$ cat src/rtl/lock_pkg.sv
// Shared types and defaults for the keypad lock controller.
package lock_pkg;

    localparam int DEFAULT_DIGIT_W = 4;

    typedef enum logic [1:0] {
        IDLE    = 2'd0,
        ENTRY   = 2'd1,
        OPEN    = 2'd2,
        LOCKOUT = 2'd3
    } lock_state_e;

    // Power-on combination is 1,2,3,... by position.
    function automatic int unsigned default_digit(input int idx);
        return int'(idx) + 1;
    endfunction

endpackage

$ cat src/rtl/lock_timer.sv
// Loadable down-counter shared by the OPEN hold time and the LOCKOUT period.
module lock_timer #(
    parameter int WIDTH = 4
) (
    input  logic             clk_i,
    input  logic             rst_ni,
    input  logic             load_i,
    input  logic [WIDTH-1:0] load_val_i,
    input  logic             en_i,
    output logic             zero_o
);

    logic [WIDTH-1:0] count_q;
    logic [WIDTH-1:0] count_d;

    always_comb begin
        count_d = count_q;
        if (load_i) begin
            count_d = load_val_i;
        end else if (en_i && (count_q != '0)) begin
            count_d = count_q - WIDTH'(1);
        end
    end

    always_ff @(posedge clk_i) begin
        if (!rst_ni) begin
            count_q <= '0;
        end else begin
            count_q <= count_d;
        end
    end

    assign zero_o = (count_q == '0);

endmodule

$ cat src/rtl/lock_controller.sv
// Keypad lock sequencer: code register file, digit compare, FSM, fail counter
// and the shared OPEN/LOCKOUT timer.
module lock_controller
    import lock_pkg::*;
#(
    parameter int DIGIT_W        = DEFAULT_DIGIT_W,
    parameter int CODE_LEN       = 3,
    parameter int MAX_TRIES      = 3,
    parameter int LOCKOUT_CYCLES = 16,
    parameter int OPEN_CYCLES    = 8,
    localparam int IDX_W   = (CODE_LEN > 1) ? $clog2(CODE_LEN) : 1,
    localparam int PROG_W  = $clog2(CODE_LEN + 1),
    localparam int FAIL_W  = $clog2(MAX_TRIES + 1)
) (
    input  logic               clock_i,
    input  logic               reset_ni,
    input  logic [DIGIT_W-1:0] value_i,
    input  logic               new_i,
    input  logic               cfg_we_i,
    input  logic [IDX_W-1:0]   cfg_idx_i,
    input  logic [DIGIT_W-1:0] cfg_digit_i,
    output logic               opened_o,
    output logic               locked_out_o,
    output logic [PROG_W-1:0]  progress_o,
    output logic [FAIL_W-1:0]  fail_count_o
);

    localparam int TMAX    = (OPEN_CYCLES > LOCKOUT_CYCLES) ? OPEN_CYCLES : LOCKOUT_CYCLES;
    localparam int TIMER_W = (TMAX > 1) ? $clog2(TMAX) : 1;

    lock_state_e        state_q, state_d;
    logic [PROG_W-1:0]  progress_q, progress_d;
    logic [FAIL_W-1:0]  fail_q, fail_d;
    logic               opened_q, opened_d;
    logic               locked_q, locked_d;
    logic [DIGIT_W-1:0] code_q [CODE_LEN];

    logic               timer_load;
    logic [TIMER_W-1:0] timer_val;
    logic               timer_en;
    logic               timer_zero;
    logic               cfg_write;

    lock_timer #(
        .WIDTH(TIMER_W)
    ) u_timer (
        .clk_i      (clock_i),
        .rst_ni     (reset_ni),
        .load_i     (timer_load),
        .load_val_i (timer_val),
        .en_i       (timer_en),
        .zero_o     (timer_zero)
    );

    assign timer_en  = (state_q == OPEN) || (state_q == LOCKOUT);
    // Digit strobes take priority over configuration writes.
    assign cfg_write = cfg_we_i && !new_i && (state_q == IDLE) && (int'(cfg_idx_i) < CODE_LEN);

    always_comb begin
        state_d    = state_q;
        progress_d = progress_q;
        fail_d     = fail_q;
        timer_load = 1'b0;
        timer_val  = '0;
        unique case (state_q)
            IDLE, ENTRY: begin
                if (new_i) begin
                    if (value_i == code_q[progress_q]) begin
                        if (progress_q == PROG_W'(CODE_LEN - 1)) begin
                            state_d    = OPEN;
                            progress_d = '0;
                            fail_d     = '0;
                            timer_load = 1'b1;
                            timer_val  = TIMER_W'(OPEN_CYCLES - 1);
                        end else begin
                            state_d    = ENTRY;
                            progress_d = progress_q + PROG_W'(1);
                        end
                    end else begin
                        state_d    = IDLE;
                        progress_d = '0;
                        if (int'(fail_q) + 1 >= MAX_TRIES) begin
                            state_d    = LOCKOUT;
                            fail_d     = FAIL_W'(MAX_TRIES);
                            timer_load = 1'b1;
                            timer_val  = TIMER_W'(LOCKOUT_CYCLES - 1);
                        end else begin
                            fail_d = fail_q + FAIL_W'(1);
                        end
                    end
                end
            end
            OPEN: begin
                if (new_i || timer_zero) begin
                    state_d = IDLE;
                end
            end
            LOCKOUT: begin
                if (timer_zero) begin
                    state_d = IDLE;
                    fail_d  = '0;
                end
            end
            default: state_d = IDLE;
        endcase
        opened_d = (state_d == OPEN);
        locked_d = (state_d == LOCKOUT);
    end

    always_ff @(posedge clock_i) begin
        if (!reset_ni) begin
            state_q    <= IDLE;
            progress_q <= '0;
            fail_q     <= '0;
            opened_q   <= 1'b0;
            locked_q   <= 1'b0;
            for (int i = 0; i < CODE_LEN; i++) begin
                code_q[i] <= DIGIT_W'(default_digit(i));
            end
        end else begin
            state_q    <= state_d;
            progress_q <= progress_d;
            fail_q     <= fail_d;
            opened_q   <= opened_d;
            locked_q   <= locked_d;
            if (cfg_write) begin
                code_q[cfg_idx_i] <= cfg_digit_i;
            end
        end
    end

    assign opened_o     = opened_q;
    assign locked_out_o = locked_q;
    assign progress_o   = progress_q;
    assign fail_count_o = fail_q;

endmodule

$ cat config.mk
export PLATFORM = ihp-sg13g2
export DESIGN_NAME = lock_controller
export DESIGN_NICKNAME = d
export VERILOG_FILES = /design/src/rtl/lock_pkg.sv /design/src/rtl/lock_timer.sv /design/src/rtl/lock_controller.sv
export SDC_FILE = /design/constraint.sdc
export NUM_CORES = 1
export LEC_CHECK = 0
export ABC_AREA = 1
export BUFFER_PORTS_ARGS = -buffer_cell sg13g2_buf_2
export CAP_MARGIN = 20
export CORE_ASPECT_RATIO = 0.9
export CORE_MARGIN = 24
export CORE_UTILIZATION = 50
export CTS_BUF_LIST = sg13g2_buf_16
export DETAILED_ROUTE_END_ITERATION = 6
export PLACE_DENSITY = 0.75
export SKIP_CTS_REPAIR_TIMING = 1
export SLEW_MARGIN = 20
export SYNTH_ARGS = -nofsm -noshare
export SYNTH_HDL_FRONTEND = slang
export SYNTH_SLANG_ARGS = --single-unit
$ cat constraint.sdc
create_clock -name clock_i -period 2.7 [get_ports clock_i]
set_clock_uncertainty 0.15 [all_clocks]
set_input_delay 0.27 -clock clock_i [delete_from_list [all_inputs] [get_ports clock_i]]
set_output_delay 0.27 -clock clock_i [all_outputs]
set_load 0.005 [all_outputs]
$ cat ihp-sg13g2_excerpts/config.mk
# From ihp-sg13g2/config.mk (excerpt)
# The design's config.mk overrides what is set with ?=.
export DONT_USE_CELLS += \
sg13g2_lgcp_1 \
sg13g2_sighold \
sg13g2_slgcp_1 \
sg13g2_dfrbp_2
export CORE_MARGIN ?= 17.5
export PLACE_DENSITY ?= 0.65
export MIN_ROUTING_LAYER    ?= Metal2
export MAX_ROUTING_LAYER    ?= Metal5
$ cat ihp-sg13g2_excerpts/tech.lef
# From ihp-sg13g2/lef/sg13g2_tech.lef (excerpt)
LAYER Metal1
  TYPE ROUTING ;
  DIRECTION HORIZONTAL ;
  PITCH 0.42 ;
  WIDTH 0.16 ;
END Metal1
LAYER Metal2
  TYPE ROUTING ;
  DIRECTION VERTICAL ;
  PITCH 0.48 ;
  WIDTH 0.20 ;
END Metal2
LAYER Metal3
  TYPE ROUTING ;
  DIRECTION HORIZONTAL ;
  PITCH 0.42 ;
  WIDTH 0.20 ;
END Metal3
LAYER Metal4
  TYPE ROUTING ;
  DIRECTION VERTICAL ;
  PITCH 0.48 ;
  WIDTH 0.20 ;
END Metal4
LAYER Metal5
  TYPE ROUTING ;
  DIRECTION HORIZONTAL ;
  PITCH 0.42 ;
  WIDTH 0.20 ;
END Metal5
# From ihp-sg13g2/lef/sg13g2_stdcell.lef (excerpt)
SITE CoreSite
  CLASS CORE ;
  SIZE 0.48 BY 3.78 ;
END CoreSite
$ cat ihp-sg13g2_excerpts/setRC.tcl
# From ihp-sg13g2/setRC.tcl (excerpt)
# kohm/um and pF/um, for estimates until the routed wires are extracted.
set_layer_rc -layer Metal2 -resistance 2.53519E-03 -capacitance 1.69121E-04
set_layer_rc -layer Metal3 -resistance 1.54329E-03 -capacitance 1.82832E-04
set_layer_rc -layer Metal4 -resistance 6.31424E-04 -capacitance 1.66454E-04
set_layer_rc -layer Metal5 -resistance 6.84051E-04 -capacitance 8.57431E-05
set_wire_rc -signal -resistance 2.07259E-03 -capacitance 1.73072E-04
set_wire_rc -clock -resistance 2.48603E-03 -capacitance 1.44812E-04
$ cat ihp-sg13g2_excerpts/cells.lib
/* Parts of the Liberty data used for synthesis and timing (excerpt, values as in the source).
   Cells: for some kinds of gate, the type with the most total area after synthesis (run 1). It also
   covers part of the worst setup path after synthesis (run 1). Delay tables are given for some arcs
   of that path. The other tables are samples, cut to their first index points. Everything else is
   left out. */
/* ihp-sg13g2/lib/sg13g2_stdcell_typ_1p20V_25C.lib */
library (sg13g2_stdcell_typ_1p20V_25C) {
  delay_model : table_lookup;
  capacitive_load_unit (1,pf);
  leakage_power_unit : "1pW";
  time_unit : "1ns";
  voltage_unit : "1V";
  nom_temperature : 25;
  nom_voltage : 1.2;
  operating_conditions (sg13g2_stdcell_typ_1p20V_25C) {
    process : 1;
    temperature : 25;
    voltage : 1.2;
  }
  power_lut_template (POWER_7x7ds1) {
    variable_1 : input_transition_time;
    variable_2 : total_output_net_capacitance;
  }
  lu_table_template (TIMING_DELAY_7x7ds1) {
    variable_1 : input_net_transition;
    variable_2 : total_output_net_capacitance;
  }
  power_lut_template (passive_POWER_7x1ds1) {
    variable_1 : input_transition_time;
  }
  cell (sg13g2_dfrbpq_1) {
    area : 48.9888;
    cell_leakage_power : 510.516;
    pin (Q) {
      direction : "output";
      function : "IQ";
    }
    pin (CLK) {
      direction : "input";
      capacitance : 0.00276968;
      internal_power () {
        rise_power (passive_POWER_7x1ds1) {
          index_1 ("0.0186, 0.0966, 0.174");
          values ( \
            "0.0110468, 0.0106605, 0.0106869" \
          );
        }
      }
    }
    pin (D) {
      direction : "input";
      capacitance : 0.00141962;
    }
    pin (RESET_B) {
      direction : "input";
      capacitance : 0.00508666;
    }
    ff (IQ,IQN) {
      clear : "RESET_B'";
      clocked_on : "CLK";
      next_state : "D";
    }
  }
  cell (sg13g2_inv_1) {
    area : 5.4432;
    cell_leakage_power : 63.0032;
    pin (Y) {
      direction : "output";
      function : "!(A)";
      timing () {
        related_pin : "A";
        timing_sense : negative_unate;
        timing_type : combinational;
        cell_rise (TIMING_DELAY_7x7ds1) {
          index_1 ("0.0186, 0.0966, 0.174, 0.3294, 0.6408, 1.263, 2.5074");
          index_2 ("0.001, 0.0234, 0.039, 0.0648, 0.108, 0.18, 0.3");
          values ( \
            "0.0205647, 0.0848969, 0.128137, 0.199515, 0.318905, 0.518173, 0.849492", \
            "0.0398334, 0.127379, 0.172342, 0.243951, 0.363448, 0.563548, 0.894211", \
            "0.0494593, 0.16103, 0.211237, 0.285953, 0.405855, 0.604919, 0.93662", \
            "0.06145, 0.213087, 0.276414, 0.363301, 0.491278, 0.693125, 1.02497", \
            "0.0755205, 0.288689, 0.374069, 0.487653, 0.64212, 0.86334, 1.20383", \
            "0.0904964, 0.386189, 0.508826, 0.663145, 0.869187, 1.1435, 1.52963", \
            "0.103076, 0.507299, 0.680755, 0.904929, 1.19043, 1.56201, 2.05537" \
          );
        }
      }
    }
    pin (A) {
      direction : "input";
      capacitance : 0.00286745;
    }
  }
  cell (sg13g2_nand2_1) {
    area : 7.2576;
    cell_leakage_power : 81.2456;
    pin (Y) {
      direction : "output";
      function : "!(A*B)";
      internal_power () {
        related_pin : "B";
        rise_power (POWER_7x7ds1) {
          index_1 ("0.0186, 0.0966");
          index_2 ("0.001, 0.0234, 0.039");
          values ( \
            "0.00191815, 0.00206323, 0.00203896", \
            "0.00176814, 0.00192937, 0.00193448" \
          );
        }
      }
    }
    pin (A) {
      direction : "input";
      capacitance : 0.00288593;
    }
    pin (B) {
      direction : "input";
      capacitance : 0.00297812;
    }
  }
  cell (sg13g2_nand2_2) {
    area : 10.8864;
    pin (Y) {
      direction : "output";
      function : "!(A*B)";
      timing () {
        related_pin : "A";
        timing_sense : negative_unate;
        timing_type : combinational;
        cell_fall (TIMING_DELAY_7x7ds1) {
          index_1 ("0.0186, 0.0966, 0.174, 0.3294, 0.6408, 1.263, 2.5074");
          index_2 ("0.001, 0.0468, 0.078, 0.1296, 0.216, 0.36, 0.6");
          values ( \
            "0.027759, 0.128487, 0.194985, 0.3049, 0.488909, 0.795165, 1.30555", \
            "0.0486642, 0.169885, 0.237191, 0.347275, 0.531201, 0.837848, 1.34838", \
            "0.0604594, 0.205843, 0.277278, 0.388975, 0.572965, 0.879277, 1.39052", \
            "0.0763355, 0.262417, 0.345925, 0.467489, 0.655471, 0.962134, 1.4726", \
            "0.099341, 0.346731, 0.452737, 0.598365, 0.809961, 1.12933, 1.64114", \
            "0.131764, 0.467953, 0.607116, 0.796369, 1.05556, 1.42464, 1.97195", \
            "0.178595, 0.631576, 0.82412, 1.07624, 1.41814, 1.88283, 2.53313" \
          );
        }
      }
    }
    pin (A) {
      direction : "input";
      capacitance : 0.00559162;
    }
    pin (B) {
      direction : "input";
      capacitance : 0.00571313;
    }
  }
  cell (sg13g2_nor2_1) {
    area : 7.2576;
    cell_leakage_power : 82.9235;
    pin (Y) {
      direction : "output";
      function : "!(A+B)";
      timing () {
        related_pin : "A";
        timing_sense : negative_unate;
        timing_type : combinational;
        cell_fall (TIMING_DELAY_7x7ds1) {
          index_1 ("0.0186, 0.0966, 0.174, 0.3294, 0.6408, 1.263, 2.5074");
          index_2 ("0.001, 0.0234, 0.039, 0.0648, 0.108, 0.18, 0.3");
          values ( \
            "0.025147, 0.0766595, 0.111257, 0.168277, 0.263659, 0.422567, 0.687349", \
            "0.0514367, 0.123247, 0.160424, 0.218452, 0.313842, 0.472716, 0.7375", \
            "0.0665129, 0.158645, 0.202051, 0.265063, 0.362905, 0.521918, 0.786488", \
            "0.0866908, 0.21205, 0.267323, 0.343777, 0.45335, 0.618683, 0.883989", \
            "0.113926, 0.290583, 0.365769, 0.466, 0.602317, 0.793894, 1.07699", \
            "0.148626, 0.400171, 0.507214, 0.64446, 0.829718, 1.07396, 1.41199", \
            "0.191444, 0.541828, 0.697173, 0.897456, 1.15292, 1.49153, 1.93182" \
          );
        }
      }
    }
    pin (A) {
      direction : "input";
      capacitance : 0.00304068;
    }
    pin (B) {
      direction : "input";
      capacitance : 0.00291906;
    }
  }
  cell (sg13g2_o21ai_1) {
    area : 9.072;
    cell_leakage_power : 126.64;
    pin (Y) {
      direction : "output";
      function : "!((A1+A2)*B1)";
    }
    pin (A1) {
      direction : "input";
      capacitance : 0.00337155;
    }
    pin (A2) {
      direction : "input";
      capacitance : 0.0033406;
    }
    pin (B1) {
      direction : "input";
      capacitance : 0.00320963;
    }
  }
}
==> Word level (Yosys, flattened, before mapping) <==
Memory sizes are Yosys's and may differ from the RTL's. A register that Yosys moved wholly into a read port is not among the register bits.
Cells that the tools add are included.
{ "totals": {"mem_count": 1, "ff_bits": 12, "ramBits": 12, "word_cells": 75} }
{ "memory_table": {"columns": ["memory", "words", "word_bits", "read_ports", "rd_ports_with_merged_regs", "wr", "line", "source"], "rows": [
  ["code_q", 3, 4, 1, 1, 3, "lock_controller.sv:36", "logic [DIGIT_W-1:0] code_q [CODE_LEN];"]
]} }
{ "op_classes": {"magnitude_cmp": 2, "addsub": 4, "n_eq_ne": 10, "muxes": 36, "n_reduce_logical": 16} }
{ "ops": {"columns": ["cell", "n"], "rows": [
  ["two-way mux 2 bit", 16],
  ["two-way mux 4 bit", 7],
  ["equality test 2 bit, second input constant", 5],
  ["two-way mux 1 bit", 10],
  ["case mux 2 bit (3 select lines)", 1],
  ["adder 2 x 1 -> 2 bit, second input constant", 2],
  ["equality test 4 bit", 1],
  ["logical AND 1 bit", 4],
  ["logical NOT 4 bit", 1],
  ["!= test 2 bit, second input constant", 2],
  ["case mux 2 bit (2 select lines)", 1],
  ["AND reduction 4 bit", 1],
  ["nonzero test 2 bit", 2],
  ["nonzero test 4 bit", 1],
  ["OR reduction 4 bit", 1],
  ["subtractor 4 x 1 -> 4 bit, second input constant", 1],
  ["adder 2 x 1 -> 3 bit, second input constant", 1],
  [">= comparator 3 x 2 -> 1 bit, second input constant", 1],
  ["two-way mux 3 bit", 1],
  ["!= test 3 bit, second input constant", 1],
  ["equality test 2 x 1 -> 1 bit, second input constant", 1],
  ["logical NOT 2 bit", 1],
  ["logical OR 1 bit", 2],
  ["less-than comparator 2 bit, second input constant", 1],
  ["3 further kinds", 3]
]} }

==> Longest topological paths before layout <==
Gate-level depths: netlist (run 1).
{ "depth": {"word_depth": 9, "depth_mapped": 13, "mapped_depth_nobuf": 13} }

==> By module <==
From an unflattened synthesis (run 1), not the netlist that was laid out.
{ "unflattened": {"hier_cells": 202, "hier_area_um2": 2703.3} }
{ "modules_own_cells": {"columns": ["mod", "seq_area_each_um2", "instances", "cells_each", "area_per_inst_um2"], "rows": [
  ["lock_controller", 1077.8, 1, 167, 2244.2],
  ["lock_timer", 196.0, 1, 35, 459.0]
]} }

==> Worst setup path after synthesis (run 1) <==
No wires, ideal clock.
{ "synth_timing": {"path_kind": "reg2reg", "start": "register with a tool-made name", "end": "register locked_q (netlist: locked_out_o)", "arrival_time_ns": 1.055, "setup_ns": 0.122, "period_less_slack_ns": 1.327, "path_slack_ns": 1.373, "path_buffers": 0, "stages_incl_launch_ff": 12, "cell_sequence": "dfrbpq_1 > nand2_1 > nand3_1 > nand2_2 > xnor2_1 > nor2_1 > nand2_2 > nand3_1 > nor2b_1 > nand2_1 > inv_1 > nor2_1"} }
{ "synth_rtl": {"columns": ["item", "line", "source"], "rows": [
  ["end signal: assignment", "lock_controller.sv:125", "locked_q <= locked_d;"],
  ["end: declaration", "lock_controller.sv:35", "logic locked_q, locked_d;"]
]} }

==> Use of the excerpt's cells after synthesis (run 1) <==
{ "synth_cells_by_type": {"columns": ["lib_cell", "n", "area_um2"], "rows": [
  ["dfrbpq_1", 26, 1273.7],
  ["nand2_1", 30, 217.7],
  ["nand2_2", 17, 185.1],
  ["inv_1", 33, 179.6],
  ["nor2_1", 20, 145.2],
  ["o21ai_1", 11, 99.8],
  ["other types (14)", 60, 607.6],
  ["all cells", 197, 2708.7]
]} }

==> Worst setup path after synthesis (run 1), arc by arc <==
No wires, ideal clock.
{ "synth_launch": {"path_kind": "reg2reg", "launch_clock_arrival_ns": 0.0000} }
{ "synth_arcs": {"columns": ["lib_cell", "pins", "edge_in_out", "input_slew_ns", "fanout", "load_cap_pF", "arc_delay_ns", "t_out_ns"], "rows": [
  ["dfrbpq_1", "CLK -> Q", "rise -> rise", 0.0000, 8, 0.0526, 0.2937, 0.2937],
  ["nand2_1", "B -> Y", "rise -> fall", 0.2201, 1, 0.0029, 0.0906, 0.3843],
  ["nand3_1", "B -> Y", "fall -> rise", 0.0537, 2, 0.0086, 0.0659, 0.4502],
  ["nand2_2", "A -> Y", "rise -> fall", 0.0574, 2, 0.0106, 0.0613, 0.5116],
  ["xnor2_1", "B -> Y", "fall -> fall", 0.0499, 1, 0.0028, 0.0924, 0.6039],
  ["nor2_1", "B -> Y", "fall -> rise", 0.0397, 2, 0.0086, 0.0877, 0.6916],
  ["nand2_2", "A -> Y", "rise -> fall", 0.0915, 3, 0.0085, 0.0670, 0.7587],
  ["nand3_1", "A -> Y", "fall -> rise", 0.0503, 2, 0.0080, 0.0576, 0.8162],
  ["nor2b_1", "B_N -> Y", "rise -> rise", 0.0586, 1, 0.0029, 0.1004, 0.9166],
  ["nand2_1", "A -> Y", "rise -> fall", 0.0480, 2, 0.0059, 0.0608, 0.9774],
  ["inv_1", "A -> Y", "fall -> rise", 0.0504, 2, 0.0060, 0.0449, 1.0223],
  ["nor2_1", "A -> Y", "rise -> fall", 0.0385, 1, 0.0014, 0.0329, 1.0552]
]} }
{ "synth_capture": {"arrival_time_ns": 1.0552, "required_time_ns": 2.4279, "path_slack_ns": 1.3727} }

==> results.cfg, run 1 <==
[status]
outcome = finished clean

[yosys]
synth_ff_type = dfrbpq_1
synthMuxAreaShare_pct = 0
synth_comb_area_leader = simple AND/OR/NAND/NOR gates
ys_ff_latch = 26
yosysWarnings = 2
netlist_instances = 197
synth_area_per_cell_um2 = 13.8
yosys.area_share.simple_pct = 33.8
yosys-top-cells-count = 33 x inv_1, 30 x nand2_1, 26 x dfrbpq_1
synth_xor_area_share_pct = 2.68
synth-compound-area-share_pct = 8.43
synth_top_area_cell = dfrbpq_1
synth.area.top_cells = dfrbpq_1 47%, nand2_1 8.0%, nand2_2 6.8%
netlist.area_leader.share_pct = 47.0
syn_area_um2 = 2710
synth_cell_types = 20
synth_most_common_cell = inv_1
synth-seq-area-share_pct = 47.0

[timing]
clock.fmax_mhz = 677
slew_violations = 0
whs_ps = 142
finalWorstSetupSlack_ps = 1220
fin_crit_sh_pct = 54.7
hold_violations = 0
setup_viol = 0
rsz0062_at_grt = no
period_minus_slack_ps = 1480
fin_setup_tns_ps = 0
slew_headroom_pct = 90.1
drv_fanout = 0
worst_pin_slew_ps = 248

[global_route]
metal2_usage_pct = 10.3
metal4_usage_pct = 0
grt_pass1_vias = 1326
antenna_found_initial = 0
grt-ovfl-total = 0
busiest_layer = Metal2
grt_max_degree = 9
grt_use_total_pct = 4.39
grt_pass1_wl_mm = 7.39
metal3_usage_pct = 7.53

[layout]
nNetsFinal = 263
drive_above_1_share_pct = 20.9
syn2layout_area_growth_pct = 22.1
num_antenna_cells = 0
final_cells = 249
design_area_um2 = 3310

[floorplan]
die_h_um = 118
row_count = 17
ios = 20
fp.dieArea_um2 = 14800
core_um2 = 4970
start_util_pct = 54.5
die_w_um = 126
tapCellCount = 0

[cts]
cts-buffers-inserted = 5
cts_max_path_buffers = 2
cts_tree = done
cts-root-buf = buf_16
path_clk_slew_ps = 20
clock_sinks = 26
insertion_delay_ps = 130
ctsHtreeMaxLevel = 2

[setup_path]
path_max_fanout = 8
required_ps = 2560
critical_path_class = flop to flop
startpoint_type = flop
cp.arrival_ps = 1340
cp-end-kind = flop

[pwr]
max-vdd-ir-drop_mv = 1.77
p_leak_uw = 0.120
cellPowerDensity_nw_per_um2 = 299

[placed_design]
place_area_um2 = 3070
hpwl_mm = 3.60
place_congestion = 0.480
preCtsSetupSlack_ps = 1220
dp.cells = 242
port_buffers = 19

[hold_path]
worstHoldStart = code_q[0][3]$_SDFFCE_PN0P_
hold_path.class = flop to flop

[route]
postRouteAntennaNets = 0
drt_iter0_markers = 57
wirelength_mm = 4.41
firstDrtPassIters = 4
vias = 1250
wl_metal4_um = 16
dr_wl_metal3_mm = 2.10
route.detailed.drc = 0
wl_metal2_mm = 2.29
viasPerCell = 5.02
wl_per_cell_um = 17.7

[flow_run]
cap_violations = 0
[layout make-up]
cell class	count	area, um2
fill	269	1660
sequential	26	1270
multi-input combinational	134	1220
clock buffer	5	227
inverter	36	212
tie	26	189
timing repair buffer	20	180
clock inverter	2	10.9
[logic make-up after synthesis]
group | Yosys count
AO/OA/AOI/OAI | 24
buffers and inverters | 36
other | 1
XOR/XNOR | 5
AND/OR/NAND/NOR | 105
flip-flops | 26
[cell usage in the layout, fill, tap and decap left out, drive strengths merged]
master / synthesis / layout
a21oi: 7 / 7
a22oi: 6 / 6
or3: 1 / 1
nand2b: 3 / 3
nand3: 20 / 20
dfrbpq: 26 / 26
nor2b: 4 / 4
xnor2: 5 / 5
buf: 0 / 25
nand2: 47 / 47
nor3: 2 / 2
tiehi: 1 / 26
nand4: 1 / 1
o21ai: 11 / 11
nor2: 27 / 27
inv: 36 / 38
[critical path, cell delays in order, from the launching register on]
cell,delay [ps]
dfrbpq_1,320
nor2_2,90
nor2_2,60
nand2_2,70
nand2_2,50
nand2_2,50
nand2_1,40
nand2_2,50
nor2_2,90
nand3_1,140
nand2_2,80
o21ai_1,90
nor2_1,60
[through the flow]
step | util, % | total power (uW)
finish | 66.6 | 988
global route | 66.6 | 1020
CTS | 66.6 | 992
detailed placement | 61.8 | 606
global placement | 61.8 | 606
floorplan | - | 585
[worst paths after layout]
path / end / slack [ps] / cells past startpoint
setup / recovery: opened_o$_SDFF_PN0_ / 1220 / 12
hold reg to reg: code_q[0][3]$_SDFFCE_PN0P_ / 140 / 2
hold / removal: code_q[0][3]$_SDFFCE_PN0P_ / 140 / 2
setup reg to reg: opened_o$_SDFF_PN0_ / 1220 / 12
[power by group]
part	internal, uW	switching [uW]
combinational	26.8	38.7
sequential	531	6.18
clock	272	114
[metal layers]
layer   vias to the layer above  share of wire [%]
Metal1                      714                  -
Metal2                      532                 52
Metal3                        4                 48
Metal4                        0               0.36
Metal5                        -                  0
[flip-flops by register name (all words and copies together), names as in the netlist, named ones only]
register	count
code_q	12
u_timer.count_q	4
fail_count_o	2
progress_o	2
state_q	2
locked_out_o	1
opened_o	1
Note: power is estimated with default switching activity, not from simulation.
==> run 2, diff against run 1 <==
--- a/config.mk
+++ b/config.mk
@@ -5,7 +5,7 @@
 export SDC_FILE = /design/constraint.sdc
 export NUM_CORES = 1
 export LEC_CHECK = 0
-export ABC_AREA = 1
+export ABC_AREA = 0
 export BUFFER_PORTS_ARGS = -buffer_cell sg13g2_buf_2
 export CAP_MARGIN = 20
 export CORE_ASPECT_RATIO = 0.9
@@ -13,7 +13,7 @@
 export CORE_UTILIZATION = 50
 export CTS_BUF_LIST = sg13g2_buf_16
 export DETAILED_ROUTE_END_ITERATION = 6
-export PLACE_DENSITY = 0.75
+export PLACE_DENSITY = 0.79
 export SKIP_CTS_REPAIR_TIMING = 1
 export SLEW_MARGIN = 20
 export SYNTH_ARGS = -nofsm -noshare
==> constraint.sdc (replaced) <==
create_clock -name clock_i -period 1.3 [get_ports clock_i]
set_clock_uncertainty 0.15 [all_clocks]
set_input_delay 0.13 -clock clock_i [delete_from_list [all_inputs] [get_ports clock_i]]
set_output_delay 0.13 -clock clock_i [all_outputs]
set_load 0.005 [all_outputs]
==> run 2 against run 1 <==
Effect of this change: sequential share of layout area grew 0.27 points; critical endpoint unchanged; global-route usage grew 0.25 points; setup slack lost 1500 ps; worst hold slack lost 130 ps; count of clock-buffer cells in the layout is the same; critical path depth shrank 4; the run now ends with setup timing unresolved; cell count shrank 8.8%; cell area shrank 0.55%; combinational power grew 92%; highest routed layer unchanged; sequential cell count is the same; core utilization grew 2.2 points; first-iteration DRC count grew to 2.7 times the previous value.
==> results.cfg, run 2 <==
[cts]
ctsHtreeMaxLevel = 2
cts-buffers-inserted = 5
insertion_delay_ps = 130
cts_max_path_buffers = 2
path_clk_slew_ps = 20
cts_tree = done
cts-root-buf = buf_16
clock_sinks = 26

[yosys]
synth_cell_types = 26
synth_xor_area_share_pct = 4.04
ys_ff_latch = 26
synth_top_area_cell = dfrbpq_1
synth_comb_area_leader = simple AND/OR/NAND/NOR gates
synth_area_per_cell_um2 = 16.6
synth_most_common_cell = dfrbpq_1
netlist.area_leader.share_pct = 50.6
yosys.area_share.simple_pct = 20.6
yosysWarnings = 2
synth-compound-area-share_pct = 12.5
netlist_instances = 152
synth-seq-area-share_pct = 50.6
syn_area_um2 = 2520
yosys-top-cells-count = 26 x dfrbpq_1, 21 x nand2_1, 14 x o21ai_1
synth_ff_type = dfrbpq_1
synthMuxAreaShare_pct = 6.13
synth.area.top_cells = dfrbpq_1 51%, nand2_1 6.1%, o21ai_1 5.0%

[timing]
clock.fmax_mhz = 652
drv_fanout = 0
slew_headroom_pct = 91.2
period_minus_slack_ps = 1530
worst_pin_slew_ps = 220
finalWorstSetupSlack_ps = -234
hold_violations = 0
slew_violations = 0
fin_setup_tns_ps = -2560
fin_crit_sh_pct = 118
setup_viol = 14
rsz0062_at_grt = yes

[floorplan]
row_count = 17
fp.dieArea_um2 = 14200
tapCellCount = 0
ios = 20
start_util_pct = 52.6
die_w_um = 123
core_um2 = 4780
die_h_um = 115

[global_route]
grt_pass1_vias = 1217
grt_max_degree = 9
grt-ovfl-total = 0
grt_pass1_wl_mm = 7.52
antenna_found_initial = 0
grt_use_total_pct = 4.64

[placed_design]
place_congestion = 0.502
place_area_um2 = 3000
hpwl_mm = 3.62
port_buffers = 19

[route]
wl_per_cell_um = 20.9
viasPerCell = 5.56
vias = 1262
wirelength_mm = 4.75
postRouteAntennaNets = 0
drt_iter0_markers = 154
firstDrtPassIters = 4
route.detailed.drc = 0

[layout]
nNetsFinal = 240
reg_top3 = code_q (12), u_timer.count_q (4)
drive_above_1_share_pct = 19.4
largest_register_ffs = 12
fin_util_pct = 68.8
syn2layout_area_growth_pct = 30.7
design_area_um2 = 3290
final_cell_mix = 26 x tiehi, 26 x buf_2, 25 x dfrbpq_1, 20 x nand2_1, 20 x buf_1
num_antenna_cells = 0
top_register = code_q

[pwr]
net-switching-power_uw = 309
p_leak_uw = 0.112
cellPowerDensity_nw_per_um2 = 618
p_clk_share_pct = 39.1
pwr-share-comb_pct = 6.2
power_uw = 2030
switching_share_pct = 15.2
max-vdd-ir-drop_mv = 5.49
p_int_uw = 1720
p_seq_share_pct = 54.7

[setup_path]
path_max_fanout = 7
critical_path_class = flop to flop
cp.arrival_ps = 1370
cp-end-kind = flop
required_ps = 1140
startpoint_type = flop

[hold_path]
hold_path.class = input port to flop

[status]
violations = setup timing
outcome = finished, violations left

[flow_run]
cap_violations = 0
## run 2: cell types whose count changed after synthesis, moves of 4 or more
| cell | delta |
|---|---|
| nor2_2 | -7 |
| nand2_1 | -9 |
| nand2_2 | -17 |
| a21oi_1 | +5 |
| a22oi_1 | -4 |
| mux2_2 | +5 |
| nor2_1 | -9 |
| nor3_1 | +6 |
| nand3_1 | -13 |
| inv_1 | -21 |
## run 2: routing by layer
layer,up-vias,track usage [%],wire length [um]
Metal5,-,0,0
Metal4,0,0.510,310
Metal3,47,5.89,1680
Metal2,544,13.1,2760
Metal1,671,-,-
## run 2: kinds of logic after synthesis
family                 count (synthesis)
AND/OR/NAND/NOR                       61
AO/OA/AOI/OAI                         32
flip-flops                            26
buffers and inverters                 17
multiplexers                           8
XOR/XNOR                               7
other                                  1
## run 2: per-stage QoR
stage | std cells | hold slack (ps) | setup WS (ps)
finish | 227 | 14.4 | -234
global route | 227 | 24.7 | -331
CTS | 224 | 9.66 | -252
detailed placement | 216 | 139 | -239
global placement | 216 | 132 | -142
floorplan | 177 | 75.6 | -129
## run 2: power groups by stage
stage | logic (uW) | registers, uW | clock network (uW)
floorplan | 69.0 | 1120 | 0
global placement | 113 | 1120 | 0
detailed placement | 118 | 1120 | 0
CTS | 120 | 1110 | 807
global route | 142 | 1110 | 834
finish | 126 | 1110 | 794
## run 2: area by class of cell
class                           count  area [um2]
Clock buffer                        5         227
Inverter                           12        65.3
Timing Repair Buffer               47         405
Fill cell                         238        1490
Sequential cell                    26        1280
Tie cell                           26         189
Multi-Input combinational cell    108        1110
Clock inverter                      3        16.3
## run 2: worst max-delay path: stages, from the launching register on
cell,delay [ps]
dfrbpq_2,220
mux2_2,200
mux2_2,140
xnor2_1,110
nand4_1,140
buf_2,120
buf_2,110
a21o_1,110
a221oi_1,80
## run 2: final timing paths
kind	startpoint	endpoint	slack (ps)	cells past startpoint
max	flop	opened_o$_SDFF_PN0_	-230	8
min	cfg_digit_i[2]	code_q[0][2]$_SDFFCE_PN0P_	10	3
max reg2reg	flop	opened_o$_SDFF_PN0_	-230	8
min reg2reg	code_q[1][2]$_SDFFCE_PN0P_	code_q[1][2]$_SDFFCE_PN0P_	140	2
==> run 3, diff against run 2 <==
--- a/config.mk
+++ b/config.mk
@@ -5,7 +5,7 @@
 export SDC_FILE = /design/constraint.sdc
 export NUM_CORES = 1
 export LEC_CHECK = 0
-export ABC_AREA = 0
+export ABC_AREA = 1
 export BUFFER_PORTS_ARGS = -buffer_cell sg13g2_buf_2
 export CAP_MARGIN = 20
 export CORE_ASPECT_RATIO = 0.9
@@ -13,7 +13,7 @@
 export CORE_UTILIZATION = 50
 export CTS_BUF_LIST = sg13g2_buf_16
 export DETAILED_ROUTE_END_ITERATION = 6
-export PLACE_DENSITY = 0.79
+export PLACE_DENSITY = 0.78
 export SKIP_CTS_REPAIR_TIMING = 1
 export SLEW_MARGIN = 20
 export SYNTH_ARGS = -nofsm -noshare
==> run 3 against run 2 <==
Effect of this change: the flow still finishes with violations (setup timing); largest cell class unchanged; clock power about the same; sequential cell count did not move; non-clock buffer count fell by 11; highest routed layer unchanged; routed wire length fell by 1.1%.
==> results.cfg, run 3 (synthesis gave the netlist of run 1 again) <==
[setup_path]
critPathSlowestCell = dfrbpq_2
required_ps = 1150
startpoint_type = flop
path_max_fanout = 8
critical_path_class = flop to flop
path_cells = inv_8 > nand3_1 > buf_1 > nand3_1 > nand2_2 > nand2_2 > nor2_2 > nand3_1 > nand2_2 > buf_1 > inv_2 > a21oi_1
r2r_cells = 12
cpPeakStageDelay_ps = 260
r2r_end = u_timer.count_q[1]$_SDFFE_PN0P_
path_buf_inv = 4
cp_top_family = simple AND/OR/NAND/NOR gates
cp-end-kind = flop
reg2reg_slack_ps = -110
cp.arrival_ps = 1270

[timing]
setup_viol = 12
finalWorstSetupSlack_ps = -112
slew_headroom_pct = 93.3
whs_ps = 60.7
drv_fanout = 0
rsz0062_at_grt = yes
fin_crit_sh_pct = 109
worst_pin_slew_ps = 167
slew_violations = 0
period_minus_slack_ps = 1410
clock.fmax_mhz = 708
hold_violations = 0

[route]
wl_per_cell_um = 17.7
vias = 1338
wirelength_mm = 4.70
drt_iter0_markers = 53
route.detailed.drc = 0
viasPerCell = 5.05
firstDrtPassIters = 4
postRouteAntennaNets = 0

[global_route]
metal2_usage_pct = 11.0
grt_pass1_wl_mm = 7.60
metal3_usage_pct = 7.34
antenna_found_initial = 0
metal4_usage_pct = 0
busiest_layer = Metal2
grt-ovfl-total = 0
grt_pass1_vias = 1370
grt_use_total_pct = 4.50
grt_max_degree = 9

[layout]
fin_util_pct = 69.7
num_antenna_cells = 0
layout_commonest_cell = inv_1
largest_register_ffs = 12
reg_top3 = code_q (12), u_timer.count_q (4)
multiInputGateArea_um2 = 1250
drive_above_1_share_pct = 23.8
nNetsFinal = 279
fillCellCount = 259
syn2layout_area_growth_pct = 27.8
top_register = code_q
seq_area_um2 = 1280
final_cell_mix = 33 x inv_1, 29 x nand2_1, 26 x tiehi, 24 x dfrbpq_1, 20 x nand3_1

[floorplan]
tapCellCount = 0
ios = 20
core_um2 = 4970
row_count = 17
fp.dieArea_um2 = 14800
die_h_um = 118
die_w_um = 126
start_util_pct = 54.5

[cts]
insertion_delay_ps = 130
cts-root-buf = buf_16
cts-buffers-inserted = 5
clock_sinks = 26
ctsHtreeMaxLevel = 2
cts_tree = done
cts_max_path_buffers = 2
path_clk_slew_ps = 20

[status]
violations = setup timing
outcome = finished, violations left

[pwr]
cellPowerDensity_nw_per_um2 = 596
max-vdd-ir-drop_mv = 4.66
power_uw = 2060
p_leak_uw = 0.113

[placed_design]
port_buffers = 19
hpwl_mm = 3.68
preCtsSetupSlack_ps = -114
place_congestion = 0.482

[flow_run]
cap_violations = 0

[hold_path]
worstHoldStart = cfg_digit_i[1]
min_path_cells = 3
hold_path.class = input port to flop
hold_end = code_q[0][1]$_SDFFCE_PN0P_
[run 3: cell count changes in the layout (fill, tap and decap cells not counted), moves of 5 or more]
cell and change:
nand2_2 +17, nor3_1 -7, mux2_2 -5, nor2_2 +9, nand3_1 +13, inv_1 +18, buf_2 -7, nor2_1 +7
nand2_1 +9
[run 3: how the worst max path moves through the flow]
stage                                      endpoint  cells after the start  slack [ps]  start
floorplan                   locked_out_o$_SDFF_PN0_                     11          50   flop
global placement            locked_out_o$_SDFF_PN0_                     12         -80   flop
detailed placement          locked_out_o$_SDFF_PN0_                     10        -110   flop
CTS                         locked_out_o$_SDFF_PN0_                     10        -130   flop
global route                locked_out_o$_SDFF_PN0_                     12        -280   flop
finish              u_timer.count_q[1]$_SDFFE_PN0P_                     12        -110   flop
[run 3: tightest hold or removal path: stages]
cell     delay, ps
buf_2           60
inv_1           60
o21ai_1         60
[run 3: layout make-up]
| class | count | area share (%) |
|---|---|---|
| multi-input combinational | 134 | 36.0 |
| sequential | 26 | 36.9 |
| clock buffer | 5 | 6.55 |
| inverter | 36 | 6.24 |
| clock inverter | 2 | 0.314 |
| tie | 26 | 5.45 |
| timing repair buffer | 36 | 8.54 |
[run 3: report_power, final]
group	switching (uW)	internal (uW)
Combinational	89.5	62.4
Clock	229	565
Sequential	12.5	1100
[run 3: metal layers]
layer	vias to the layer above	routed length, um	share of wire (%)
Metal5	-	0	0
Metal4	0	63	1.3
Metal3	20	2110	45
Metal2	566	2530	54
Metal1	752	-	-
[run 3: metrics by stage]
| step | cells | area, um2 | TNS, ps |
|---|---|---|---|
| final | 265 | 3460 | -912 |
| after global routing | 265 | 3460 | -2750 |
| after CTS | 260 | 3390 | -859 |
| after detailed placement | 253 | 3150 | -721 |
| after global placement | 253 | 3150 | -390 |
| after floorplan | 222 | 2890 | 0 |
